$ cat src/rtl/rpc_dev_pkg.sv
// Shared types for the RPC DRAM device-side responder: opcodes, FSM states
// and the decoded command record handed to the backend.
package rpc_dev_pkg;

  typedef enum logic [3:0] {
    OP_WRITE = 4'h1,
    OP_READ  = 4'h2
  } opcode_e;

  typedef enum logic [2:0] {
    IDLE,
    CMD1,
    WR_DATA,
    RD_WAIT,
    RD_PRE,
    RD_DATA,
    RD_POST
  } state_e;

  typedef struct packed {
    logic       we;
    logic [1:0] bank;
    logic [9:0] row;
    logic [9:0] col;
    logic [3:0] len;
  } cmd_t;

  function automatic logic is_valid_op(input logic [3:0] op);
    return (op == OP_WRITE) || (op == OP_READ);
  endfunction

endpackage

$ cat src/rtl/rpc_dev_fifo.sv
// Read-data FIFO between the backend stream and the pad-side read burst.
// Pointers carry one wrap bit so full and empty are distinguishable.
module rpc_dev_fifo #(
  parameter int unsigned DEPTH  = 4,
  parameter int unsigned DATA_W = 16
) (
  input  logic              clk_i,
  input  logic              rst_ni,
  input  logic              flush_i,
  input  logic              push_i,
  input  logic [DATA_W-1:0] data_i,
  input  logic              pop_i,
  output logic [DATA_W-1:0] data_o,
  output logic              empty_o,
  output logic              full_o
);

  localparam int unsigned AW = $clog2(DEPTH);

  logic [DATA_W-1:0] mem [DEPTH];
  logic [AW:0]       wr_ptr;
  logic [AW:0]       rd_ptr;
  logic              do_push;
  logic              do_pop;

  assign empty_o = (wr_ptr == rd_ptr);
  assign full_o  = (wr_ptr[AW] != rd_ptr[AW]) && (wr_ptr[AW-1:0] == rd_ptr[AW-1:0]);
  assign do_pop  = pop_i && !empty_o;
  // A pop frees the slot the push lands in, so push+pop is fine even when full.
  assign do_push = push_i && (!full_o || do_pop);
  assign data_o  = mem[rd_ptr[AW-1:0]];

  always_ff @(posedge clk_i or negedge rst_ni) begin
    if (!rst_ni) begin
      wr_ptr <= '0;
      rd_ptr <= '0;
    end else if (flush_i) begin
      wr_ptr <= '0;
      rd_ptr <= '0;
    end else begin
      if (do_push) wr_ptr <= wr_ptr + (AW + 1)'(1);
      if (do_pop)  rd_ptr <= rd_ptr + (AW + 1)'(1);
    end
  end

  always_ff @(posedge clk_i) begin
    if (do_push && !flush_i) mem[wr_ptr[AW-1:0]] <= data_i;
  end

endmodule

$ cat src/rtl/rpc_dev_responder.sv
// Device-side RPC responder: decodes two-cycle commands from the pads,
// streams write beats to the backend and plays read bursts with DQS framing.
module rpc_dev_responder
  import rpc_dev_pkg::*;
#(
  parameter int unsigned ReadLatency = 4,
  parameter int unsigned FifoDepth   = 4
) (
  input  logic        clk_i,
  input  logic        rst_ni,
  input  logic        csn_i,
  input  logic        stb_i,
  input  logic [15:0] db_i,
  output logic [15:0] db_o,
  output logic        db_oe_o,
  output logic        dqs_o,
  output logic        dqsn_o,
  output logic        dqs_oe_o,
  output logic        cmd_valid_o,
  input  logic        cmd_ready_i,
  output logic        cmd_we_o,
  output logic [1:0]  cmd_bank_o,
  output logic [9:0]  cmd_row_o,
  output logic [9:0]  cmd_col_o,
  output logic [3:0]  cmd_len_o,
  output logic        wdata_valid_o,
  output logic [15:0] wdata_o,
  input  logic        rdata_valid_i,
  input  logic [15:0] rdata_i,
  output logic        rdata_ready_o,
  output logic [2:0]  status_o,
  input  logic        clr_i
);

  localparam logic [3:0] LatInit = 4'(ReadLatency - 2);

  state_e      state_q;
  logic [3:0]  opcode_q;
  logic [1:0]  bank_q;
  logic [9:0]  row_q;
  logic [3:0]  cnt_q;
  logic [3:0]  len_q;
  cmd_t        cmd_q;
  logic [2:0]  status_q;

  logic        cmd_fire;
  logic        valid_op;
  logic        read_beat;
  logic        set_abort;
  logic        set_overrun;
  logic        set_underrun;
  logic        fifo_empty;
  logic        fifo_full;
  logic        fifo_push;
  logic [15:0] fifo_head;
  logic [15:0] beat_data;

  assign cmd_fire     = (state_q == CMD1) && !csn_i && stb_i;
  assign valid_op     = is_valid_op(opcode_q);
  // The first beat is loaded while leaving RD_PRE; cnt_q then holds beats still to load.
  assign read_beat    = (state_q == RD_PRE) || ((state_q == RD_DATA) && (cnt_q != 4'd0));
  assign set_abort    = ((state_q == CMD1) && !cmd_fire) || ((state_q == WR_DATA) && csn_i);
  assign set_overrun  = cmd_fire && valid_op && cmd_valid_o;
  assign set_underrun = read_beat && fifo_empty;
  assign beat_data    = fifo_empty ? 16'h0000 : fifo_head;

  assign rdata_ready_o = !fifo_full;
  assign fifo_push     = rdata_valid_i && rdata_ready_o;

  assign cmd_we_o   = cmd_q.we;
  assign cmd_bank_o = cmd_q.bank;
  assign cmd_row_o  = cmd_q.row;
  assign cmd_col_o  = cmd_q.col;
  assign cmd_len_o  = cmd_q.len;
  assign status_o   = status_q;

  rpc_dev_fifo #(
    .DEPTH  (FifoDepth),
    .DATA_W (16)
  ) u_fifo (
    .clk_i   (clk_i),
    .rst_ni  (rst_ni),
    .flush_i (state_q == RD_POST),
    .push_i  (fifo_push),
    .data_i  (rdata_i),
    .pop_i   (read_beat),
    .data_o  (fifo_head),
    .empty_o (fifo_empty),
    .full_o  (fifo_full)
  );

  always_ff @(posedge clk_i or negedge rst_ni) begin
    if (!rst_ni) begin
      state_q       <= IDLE;
      opcode_q      <= '0;
      bank_q        <= '0;
      row_q         <= '0;
      cnt_q         <= '0;
      len_q         <= '0;
      cmd_q         <= '0;
      cmd_valid_o   <= 1'b0;
      wdata_valid_o <= 1'b0;
      wdata_o       <= '0;
      db_o          <= '0;
      db_oe_o       <= 1'b0;
      dqs_o         <= 1'b0;
      dqsn_o        <= 1'b1;
      dqs_oe_o      <= 1'b0;
    end else begin
      wdata_valid_o <= 1'b0;
      if (cmd_valid_o && cmd_ready_i) cmd_valid_o <= 1'b0;

      case (state_q)
        IDLE: begin
          if (!csn_i && stb_i) begin
            opcode_q <= db_i[15:12];
            bank_q   <= db_i[11:10];
            row_q    <= db_i[9:0];
            state_q  <= CMD1;
          end
        end

        CMD1: begin
          state_q <= IDLE;
          // A command arriving while the previous one is still unaccepted is dropped.
          if (cmd_fire && valid_op && !cmd_valid_o) begin
            cmd_valid_o <= 1'b1;
            cmd_q.we    <= (opcode_q == OP_WRITE);
            cmd_q.bank  <= bank_q;
            cmd_q.row   <= row_q;
            cmd_q.col   <= db_i[9:0];
            cmd_q.len   <= db_i[13:10];
            len_q       <= db_i[13:10];
            if (opcode_q == OP_WRITE) begin
              state_q <= WR_DATA;
              cnt_q   <= db_i[13:10];
            end else begin
              state_q <= RD_WAIT;
              cnt_q   <= LatInit;
            end
          end
        end

        WR_DATA: begin
          if (csn_i) begin
            state_q <= IDLE;
          end else if (!stb_i) begin
            wdata_valid_o <= 1'b1;
            wdata_o       <= db_i;
            if (cnt_q == 4'd0) state_q <= IDLE;
            else               cnt_q   <= cnt_q - 4'd1;
          end
        end

        RD_WAIT: begin
          if (cnt_q == 4'd0) begin
            state_q  <= RD_PRE;
            dqs_oe_o <= 1'b1;
            dqs_o    <= 1'b0;
            dqsn_o   <= 1'b1;
            db_oe_o  <= 1'b0;
          end else begin
            cnt_q <= cnt_q - 4'd1;
          end
        end

        RD_PRE: begin
          state_q <= RD_DATA;
          db_oe_o <= 1'b1;
          dqs_o   <= 1'b1;
          dqsn_o  <= 1'b0;
          db_o    <= beat_data;
          cnt_q   <= len_q;
        end

        RD_DATA: begin
          if (cnt_q == 4'd0) begin
            state_q <= RD_POST;
            dqs_o   <= 1'b0;
            dqsn_o  <= 1'b1;
            db_o    <= '0;
          end else begin
            cnt_q  <= cnt_q - 4'd1;
            dqs_o  <= ~dqs_o;
            dqsn_o <= dqs_o;
            db_o   <= beat_data;
          end
        end

        RD_POST: begin
          state_q  <= IDLE;
          db_oe_o  <= 1'b0;
          dqs_oe_o <= 1'b0;
          dqs_o    <= 1'b0;
          dqsn_o   <= 1'b1;
        end

        default: state_q <= IDLE;
      endcase
    end
  end

  // Sticky error flags; a fresh event in the clearing cycle survives the clear.
  always_ff @(posedge clk_i or negedge rst_ni) begin
    if (!rst_ni) status_q <= '0;
    else         status_q <= (clr_i ? 3'b000 : status_q) | {set_underrun, set_overrun, set_abort};
  end

endmodule

$ cat config.mk
export PLATFORM = ihp-sg13g2
export DESIGN_NAME = rpc_dev_responder
export DESIGN_NICKNAME = d
export VERILOG_FILES = /design/src/rtl/rpc_dev_pkg.sv /design/src/rtl/rpc_dev_fifo.sv /design/src/rtl/rpc_dev_responder.sv
export SDC_FILE = /design/constraint.sdc
export NUM_CORES = 1
export LEC_CHECK = 0
export CAP_MARGIN = 20
export CORE_AREA = 30 30 157 222
export CTS_CLUSTER_DIAMETER = 120
export DETAILED_ROUTE_END_ITERATION = 6
export DIE_AREA = 0 0 187 252
export DONT_BUFFER_PORTS = 1
export GPL_TIMING_DRIVEN = 0
export PLACE_DENSITY = 0.73
export RECOVER_POWER = 25
export SKIP_CTS_REPAIR_TIMING = 1
export SYNTH_ARGS = -nofsm -noshare
export SYNTH_HDL_FRONTEND = slang
export SYNTH_SLANG_ARGS = --single-unit
$ cat constraint.sdc
create_clock -name clk_i -period 1.39 [get_ports clk_i]
set_clock_uncertainty 0.05 [all_clocks]
set_input_delay 0.139 -clock clk_i [delete_from_list [all_inputs] [get_ports clk_i]]
set_output_delay 0.139 -clock clk_i [all_outputs]
set_load 0.02 [all_outputs]
==> results_dict.tcl, run 1 <==
set metrics [dict create \
    die_w_um 187 \
    cp-startpoint "u_fifo.rd_ptr[1]" \
    report.final.slew_viol_count 0 \
    rows 50 \
    drv_fanout 1 \
    whs_ns -0.174 \
    area_growth_pct 27.8 \
    max_cap_viol_count 0 \
    drt_iter0_drc 292 \
    antenna_found_initial 0 \
    fin_crit_ns 1.60 \
    die_area_um2 47100 \
    rsz0062_at_grt "true" \
    clockBufferDepth 3 \
    metal3_length_um 11300 \
    required_ns 1.58 \
    seqPwrFrac_pct 52.3 \
    syn_avg_cell_area_um2 25.3 \
    worstSkewPairLatency_ns 0.38 \
    p_comb_share_pct 23.2 \
    dp_hpwl_um 18200 \
    via_count 4649 \
    layout.nets 756 \
    syn_area_um2 12900 \
    routed_wl_um 26500 \
    r2r_start "u_fifo.rd_ptr[1]" \
    switching_share_pct 23.0 \
    cts_buffers 49 \
    p_per_area_nw_per_um2 1220 \
    cts_tree "built" \
    track_usage_pct 6.99 \
    core-area_um2 24000 \
    worst_setup_path_start_kind "flop" \
    dr.pass1.iters 4 \
    fin_util_pct 69.1 \
    power.share.clock_pct 24.5 \
    maxSlewHeadroom_pct 86.0 \
    p_int_mw 15.5 \
    synth.distinct_cells 32 \
    port_buffers 0 \
    htreeDepth 5 \
    routed-wl-metal4_um 722 \
    drt-metal2-wl_um 14500 \
    cp.arrival_ns 1.79 \
    drive_gt1_share_pct 17.0 \
    overflow 0 \
    grt_max_degree 98 \
    routedWlPerCell_um 37.0 \
    yosys_warnings 1 \
    grt_pass1_wl_um 36500 \
    grt_pass1_vias 4658 \
    drc 0 \
    synthCells 512 \
    peakVddDrop_mv 36.1 \
    hold_violations 102 \
    critPathMaxFanout 8 \
    max_freq_mhz 625 \
    io_pins 108 \
    cts_sinks 161 \
    p_leak_nw 632 \
    path_class "flop to flop" \
    fin_setup_tns_ns -9.13 \
    ys_ff_latch 161 \
    post-route-period-util_pct 115 \
    num_tap_cells 0 \
    violations "hold timing, fanout limit, setup timing" \
    layout_setup_ws_ns -0.209 \
    gp_congestion 0.574 \
    ant_nets 0 \
    status "complete, but fails checks" \
    finalSetupViolCount 64 \
    fillerInstances 950 \
    end_kind "flop" \
    clk_pin_slew_ns 0.03 \
    fp.dieH_um 252 \
    worst_pin_slew_ns 0.350 \
    initial_core_util_pct 54.0 \
    min_path_type "input port to asynchronous set/reset pin" \
    diodes 0 \
    via_per_inst 6.49 \
    switchingPower_mw 4.64 \
    synth_seq_area_share_pct 60.9 \
    cts_root_buf "buf_8" \
]
[power by group through the flow]
stage | registers (mW) | clock network (mW) | logic [mW]
2_1_floorplan | 10.1 | 0 | 3.23
3_3_place_gp | 10.5 | 0 | 3.68
3_5_place_dp | 10.6 | 0 | 3.88
4_1_cts | 10.6 | 4.96 | 3.94
5_1_grt | 10.7 | 5.19 | 5.04
6_report | 10.5 | 4.93 | 4.69
[cell usage after synthesis, drive strengths merged]
cell type / n / share of area [%]
dfrbpq: 161 / 61
mux2: 123 / 17
buf: 34 / 4.4
inv: 30 / 1.3
a22oi: 24 / 2.0
nor2: 20 / 1.1
mux4: 16 / 4.7
o21ai: 14 / 0.98
nand2b: 12 / 0.84
nand2: 10 / 0.56
a21oi: 9 / 0.67
nand3: 7 / 0.49
nor3: 7 / 0.55
a221oi: 6 / 0.67
and2: 6 / 0.42
nand4: 6 / 0.50
xnor2: 6 / 0.67
xor2: 5 / 0.56
a21o: 4 / 0.39
nor2b: 4 / 0.28
nor4: 3 / 0.34
or2: 3 / 0.21
nand3b: 1 / 0.098
tiehi: 1 / 0.056
[cell usage in the layout, fill, tap and decap left out, types with 4 or more instances in the layout]
master,Yosys,layout
nor2_1,20,17
mux2_1,123,123
dlygate4sd3_1,0,36
buf_1,6,35
xor2_1,5,5
nand2b_2,0,4
nand2_1,10,10
a221oi_1,6,6
and2_1,6,5
buf_4,7,12
a22oi_1,24,24
xnor2_1,6,6
buf_8,6,47
tiehi,1,64
dfrbpq_1,161,157
mux4_1,16,16
inv_1,29,29
a21oi_1,8,8
nor2b_1,4,4
nand4_1,6,6
nor3_1,6,6
nand2b_1,12,8
dfrbpq_2,0,4
o21ai_1,14,14
buf_16,4,31
buf_2,11,13
nand3_1,7,7
[metal layers]
layer | track usage, % | part of all wire (%)
Metal5 | 0 | 0.019
Metal3 | 10.8 | 43
Metal4 | 0.119 | 2.7
Metal2 | 17.7 | 55
[cell type report]
type	count	area (um2)	area share, %
Timing Repair Buffer	95	1580	9.54
Clock inverter	1	5.44	0.0329
Sequential cell	161	7890	47.7
Tie cell	64	464	2.81
Clock buffer	49	1500	9.09
Buffer	30	566	3.42
Multi-Input combinational cell	286	4360	26.4
Inverter	30	167	1.01
[cells by family (layout without fill, tap and decap cells)]
logic type / Yosys count / count (layout) / synth area share, %
flops: 161 / 161 / 60.9
simple gates: 79 / 79 / 5.41
compound gates: 57 / 57 / 4.73
buf+inv: 64 / 205 / 5.66
xor+xnor: 11 / 11 / 1.23
other cells: 1 / 64 / 0.0561
mux: 139 / 139 / 22.0
[final timing paths]
kind	endpoint	slack [ns]	depth (start not counted)
max in group asynchronous	db_o[0]	1.41	0
hold / removal	cmd_row_o[4]	-0.17	0
setup reg to reg	u_fifo.mem[1][14]	-0.21	9
hold reg to reg	u_fifo.rd_ptr[2]	0.24	1
min in group clk_i	u_fifo.mem[0][13]	-0.15	1
setup / recovery	u_fifo.mem[1][14]	-0.21	9
[state kept, by name, summed over array words and instances, names as in the netlist, 2 cells and up]
| name | flops |
|---|---|
| cmd_len_o | 4 |
| wdata_o | 16 |
| state_q | 3 |
| u_fifo.rd_ptr | 3 |
| cmd_col_o | 10 |
| u_fifo.wr_ptr | 3 |
| row_q | 10 |
| cmd_bank_o | 2 |
| u_fifo.mem | 64 |
| cnt_q | 4 |
| status_o | 3 |
| db_o | 16 |
| bank_q | 2 |
| opcode_q | 4 |
| cmd_row_o | 10 |
[per-stage QoR]
stage | hold slack (ns) | instance area, um2 | total power [mW] | instances | setup slack, ns
floorplan | 0.163 | 13400 | 13.4 | 575 | 0.00825
global placement | 0.165 | 13400 | 14.2 | 575 | -0.168
detailed placement | 0.181 | 13600 | 14.5 | 596 | -0.814
CTS | -0.208 | 15100 | 19.5 | 646 | -0.829
global route | -0.178 | 16500 | 21.0 | 716 | -0.313
finish | -0.174 | 16500 | 20.2 | 716 | -0.209
[critical path, stage by stage, from the launching register on]
cell and delay (ns):
dfrbpq_2 0.21, buf_16 0.08, xnor2_1 0.09, nand3_1 0.33, and2_2 0.22, nand4_1 0.09, buf_8 0.11, buf_16 0.07
buf_16 0.07, mux2_1 0.16
(Power assumes the default switching activity.)
==> run 2: changes to the inputs <==
--- a/config.mk
+++ b/config.mk
@@ -6,13 +6,15 @@
 export NUM_CORES = 1
 export LEC_CHECK = 0
 export CAP_MARGIN = 20
-export CORE_AREA = 30 30 157 222
+export CELL_PAD_IN_SITES_DETAIL_PLACEMENT = 1
+export CELL_PAD_IN_SITES_GLOBAL_PLACEMENT = 2
+export CORE_AREA = 18 18 158 230
 export CTS_CLUSTER_DIAMETER = 120
 export DETAILED_ROUTE_END_ITERATION = 6
-export DIE_AREA = 0 0 187 252
+export DIE_AREA = 0 0 176 248
 export DONT_BUFFER_PORTS = 1
 export GPL_TIMING_DRIVEN = 0
-export PLACE_DENSITY = 0.73
+export PLACE_DENSITY_LB_ADDON = 0.1
 export RECOVER_POWER = 25
 export SKIP_CTS_REPAIR_TIMING = 1
 export SYNTH_ARGS = -nofsm -noshare
==> constraint.sdc (replaced) <==
create_clock -name clk_i -period 1.7 [get_ports clk_i]
set_clock_uncertainty 0.05 [all_clocks]
set_input_delay 0.17 -clock clk_i [delete_from_list [all_inputs] [get_ports clk_i]]
set_output_delay 0.17 -clock clk_i [all_outputs]
set_load 0.02 [all_outputs]
==> results_dict.tcl, run 2 (synthesis gave the netlist of run 1 again) <==
set metrics [dict create \
    status "complete, but fails checks" \
    violations "capacitance limit, fanout limit" \
    post-route-period-util_pct 93.0 \
    area_growth_pct 23.3 \
    via_count 4406 \
    power_mw 16.1 \
    final_common_cell "dfrbpq_1" \
    dr.pass1.iters 4 \
    cts_root_buf "buf_8" \
    grt_pass1_wl_um 37600 \
    min_path_type "input port to flop" \
    initial_core_util_pct 44.6 \
    layout_common_cells "dfrbpq_1 (160), mux2_1 (123), tiehi (64)" \
    rsz0062_at_grt "false" \
    routed_wl_um 25400 \
    p_per_area_nw_per_um2 1010 \
    p_int_mw 12.4 \
    worstSkewPairLatency_ns 0.37 \
    cts_buffers 49 \
    max_cap_viol_count 1 \
    gp_congestion 0.471 \
    die_w_um 176 \
    critPathMaxFanout 8 \
    grt_pass1_vias 4802 \
    final_area_um2 16000 \
    grt_max_degree 98 \
    required_ns 1.89 \
    end_kind "flop" \
    drt-metal2-wl_um 14600 \
    cts_tree "built" \
    metal3_length_um 10800 \
    layout.nets 743 \
    overflow 0 \
    io_pins 108 \
    maxSlewHeadroom_pct 44.9 \
    clk_pin_slew_ns 0.03 \
    routed-wl-metal4_um 48 \
    switching_share_pct 22.9 \
    hold_violations 0 \
    fp.dieH_um 248 \
    num_tap_cells 0 \
    cp.arrival_ns 1.77 \
    drt_iter0_drc 221 \
    cts_sinks 161 \
    drv_fanout 3 \
    worst_pin_slew_ns 1.38 \
    crit_slowest_cell "buf_2" \
    drc 0 \
    power.share.clock_pct 25.3 \
    p_leak_nw 898 \
    worst_setup_path_start_kind "flop" \
    htreeDepth 5 \
    placed_area_um2 13600 \
    antenna_found_initial 0 \
    finalSetupViolCount 0 \
    seqPwrFrac_pct 53.3 \
    port_buffers 0 \
    switchingPower_mw 3.69 \
    largest_reg_flops 64 \
    fin_crit_ns 1.58 \
    report.final.slew_viol_count 0 \
    cp_top_family "buffers and inverters" \
    track_usage_pct 7.73 \
    dp_hpwl_um 17900 \
    routedWlPerCell_um 36.2 \
    max_freq_mhz 632 \
    die_area_um2 43600 \
    peakVddDrop_mv 18.6 \
    diodes 0 \
    whs_ns 0.0321 \
    drive_gt1_share_pct 13.8 \
    clockBufferDepth 3 \
    ant_nets 0 \
    path_class "flop to flop" \
    critPathBufInv 5 \
    cp_common_cell "buf_2" \
    core-area_um2 29000 \
    via_per_inst 6.27 \
    critPathMaxStageDelay_ns 0.22 \
    crit_path_cell_trace "buf_4 -> buf_1 -> nand2_1 -> nor4_1 -> buf_2 -> buf_2 -> buf_2 -> mux2_1" \
    rows 55 \
    p_comb_share_pct 21.5 \
]
[run 2: metrics by stage]
stage | setup WS [ns] | instances | utilization, % | setup TNS (ns)
5_1_grt | 0.0163 | 703 | 55.0 | 0
6_report | 0.119 | 703 | 55.0 | 0
3_3_place_gp | 0.115 | 575 | 46.1 | 0
2_1_floorplan | 0.299 | 575 | - | 0
3_5_place_dp | -0.551 | 596 | 46.7 | -21.87
4_1_cts | -0.579 | 646 | 51.9 | -23.17
[run 2: power by group through the flow]
stage | sequential (mW) | clock, mW | combinational (mW)
after floorplan | 8.30 | 0 | 2.64
after global placement | 8.58 | 0 | 3.07
after detailed placement | 8.62 | 0 | 3.21
after CTS | 8.60 | 4.10 | 3.24
after global routing | 8.72 | 4.30 | 3.76
final | 8.56 | 4.07 | 3.45
[run 2: layer usage]
layer	share of wire (%)	global-route usage [%]	up-vias
Metal1	-	-	2301
Metal2	57	19.9	2085
Metal3	42	11.9	20
Metal4	0.19	0	0
Metal5	0	0	-
[run 2: worst reg2reg max path, stage delays in order, from the launching register on]
cell and delay, ns:
dfrbpq_1 0.17, buf_4 0.09, buf_1 0.14, nand2_1 0.09, nor4_1 0.17, buf_2 0.22
buf_2 0.14, buf_2 0.18, mux2_1 0.20
[run 2: final cells by class]
cell class                      count  area, um2
Sequential cell                   161       7890
Tie cell                           64        464
Multi-Input combinational cell    286       4320
Fill cell                        1650      13100
Timing Repair Buffer               80       1100
Inverter                           30        165
Buffer                             32        508
Clock inverter                      1       5.44
Clock buffer                       49       1500
[run 2: worst paths after layout]
| check | endpoint | depth (start not counted) | slack, ns | startpoint |
|---|---|---|---|---|
| max reg2reg | wdata_o[14] | 8 | 0.12 | state_q[1] |
| max in group asynchronous | db_o[14] | 2 | 0.31 | rst_ni |
| min in group asynchronous | wdata_o[15] | 1 | 1.14 | rst_ni |
| min reg2reg | u_fifo.rd_ptr[2] | 1 | 0.25 | u_fifo.rd_ptr[2] |
| min | u_fifo.wr_ptr[2] | 4 | 0.03 | rdata_valid_i |
| max | wdata_o[14] | 8 | 0.12 | state_q[1] |
==> run 3: changes to the inputs <==
--- a/config.mk
+++ b/config.mk
@@ -5,14 +5,14 @@
 export SDC_FILE = /design/constraint.sdc
 export NUM_CORES = 1
 export LEC_CHECK = 0
+export BUFFER_PORTS_ARGS = -buffer_cell sg13g2_buf_2
 export CAP_MARGIN = 20
 export CELL_PAD_IN_SITES_DETAIL_PLACEMENT = 1
 export CELL_PAD_IN_SITES_GLOBAL_PLACEMENT = 2
-export CORE_AREA = 18 18 158 230
+export CORE_AREA = 18 18 163 237
 export CTS_CLUSTER_DIAMETER = 120
 export DETAILED_ROUTE_END_ITERATION = 6
-export DIE_AREA = 0 0 176 248
-export DONT_BUFFER_PORTS = 1
+export DIE_AREA = 0 0 181 255
 export GPL_TIMING_DRIVEN = 0
 export PLACE_DENSITY_LB_ADDON = 0.1
 export RECOVER_POWER = 25
==> constraint.sdc (replaced) <==
create_clock -name clk_i -period 1.7 [get_ports clk_i]
set_clock_uncertainty 0.05 [all_clocks]
set_input_delay 0.085 -clock clk_i [delete_from_list [all_inputs] [get_ports clk_i]]
set_output_delay 0.085 -clock clk_i [all_outputs]
set_load 0.02 [all_outputs]
==> results_dict.tcl, run 3 (synthesis gave the netlist of run 1 again) <==
set metrics [dict create \
    area_growth_pct 30.6 \
    antenna_found_initial 0 \
    final_cells 819 \
    status "complete, but fails checks" \
    routed_wl_um 27400 \
    multi_input_area_um2 4320 \
    max_freq_mhz 626 \
    cts_tree "built" \
    grt_pass1_vias 5259 \
    routedWlPerCell_um 33.5 \
    maxSlewHeadroom_pct 86.6 \
    placed_area_um2 14600 \
    layout_common_cells "dfrbpq_1 (161), mux2_1 (123), buf_2 (108)" \
    final_area_um2 16900 \
    cts_root_buf "buf_8" \
    fillerInstances 1871 \
    p_leak_nw 959 \
    max_cap_viol_count 0 \
    cts_sinks 161 \
    initial_core_util_pct 41.6 \
    htreeDepth 5 \
    worst_setup_path_start_kind "flop" \
    min_path_type "input port to asynchronous set/reset pin" \
    drv_fanout 1 \
    hold_violations 0 \
    cp-startpoint "u_fifo.rd_ptr[0]" \
    dr.pass1.iters 4 \
    r2r_start "u_fifo.rd_ptr[0]" \
    worst_pin_slew_ns 0.335 \
    power_mw 16.5 \
    ant_nets 0 \
    r2r_slack_ns 0.10 \
    r2r_cells 7 \
    largest_reg_flops 64 \
    fin_util_pct 54.3 \
    regArea_um2 7890 \
    path_class "flop to flop" \
    track_usage_pct 7.87 \
    port_buffers 107 \
    worstSetupEndpoint "db_o[15]" \
    whs_ns 0.0781 \
    clk_pin_slew_ns 0.03 \
    gp_congestion 0.529 \
    cp.arrival_ns 1.79 \
    final_common_cell "dfrbpq_1" \
    required_ns 1.90 \
    finalSetupViolCount 0 \
    via_count 4896 \
    drive_gt1_share_pct 22.7 \
    core-area_um2 31100 \
    dp_hpwl_um 20200 \
    layout.nets 859 \
    diodes 0 \
    cts_buffers 49 \
    overflow 0 \
    worstSkewPairLatency_ns 0.37 \
    grt_max_degree 17 \
    fin_crit_ns 1.60 \
    via_per_inst 5.98 \
    report.final.slew_viol_count 0 \
    end_kind "flop" \
    die_area_um2 46200 \
    num_tap_cells 0 \
    dp.cells 720 \
    place_ws_ns -0.388 \
    critPathMaxFanout 8 \
    drc 0 \
    clockBufferDepth 3 \
    drt_iter0_drc 195 \
    peakVddDrop_mv 8.54 \
    layout_setup_ws_ns 0.104 \
    violations "fanout limit" \
    fin_setup_tns_ns 0 \
    post-route-period-util_pct 93.9 \
    fp.dieH_um 255 \
    rows 57 \
    grt_pass1_wl_um 40500 \
    rr_endpoint "db_o[15]" \
    p_per_area_nw_per_um2 974 \
    io_pins 108 \
    die_w_um 181 \
]
-- run 3: cell type report --
| class | instances | area share [%] |
|---|---|---|
| sequential | 161 | 46.7 |
| multi-input combinational | 286 | 25.6 |
| timing repair buffer | 194 | 11.7 |
| clock buffer | 49 | 8.90 |
| buffer | 34 | 3.36 |
| tie | 64 | 2.75 |
| inverter | 30 | 0.977 |
| clock inverter | 1 | 0.0322 |
-- run 3: how the worst min path moves through the flow --
stage | cells after the start | start | slack [ns] | end
floorplan | 1 | cmd_ready_i | 0.11 | cmd_valid_o
global placement | 2 | cmd_ready_i | 0.18 | cmd_valid_o
detailed placement | 2 | cmd_ready_i | 0.19 | cmd_valid_o
CTS | 2 | cmd_ready_i | -0.20 | cmd_valid_o
global route | 2 | rst_ni | 0.08 | db_o[6]
finish | 2 | rst_ni | 0.08 | db_o[6]
-- run 3: power breakdown --
group | internal (mW) | switching [mW]
registers | 7.50 | 0.606
logic | 2.36 | 1.93
clock network | 2.79 | 1.28
-- run 3: layer usage --
metal	global-route usage [%]	up-vias	wire length [um]
Metal3	11.6	35	11500
Metal1	-	2522	-
Metal2	20.9	2339	15700
Metal4	0.0486	0	228
Metal5	0	-	0
-- run 3: critical path, cell delays in order, from the launching register on --
cell      delay, ns
dfrbpq_1       0.20
buf_2          0.12
buf_2          0.24
buf_2          0.17
buf_2          0.23
mux4_1         0.32
a22oi_1        0.11
inv_1          0.05
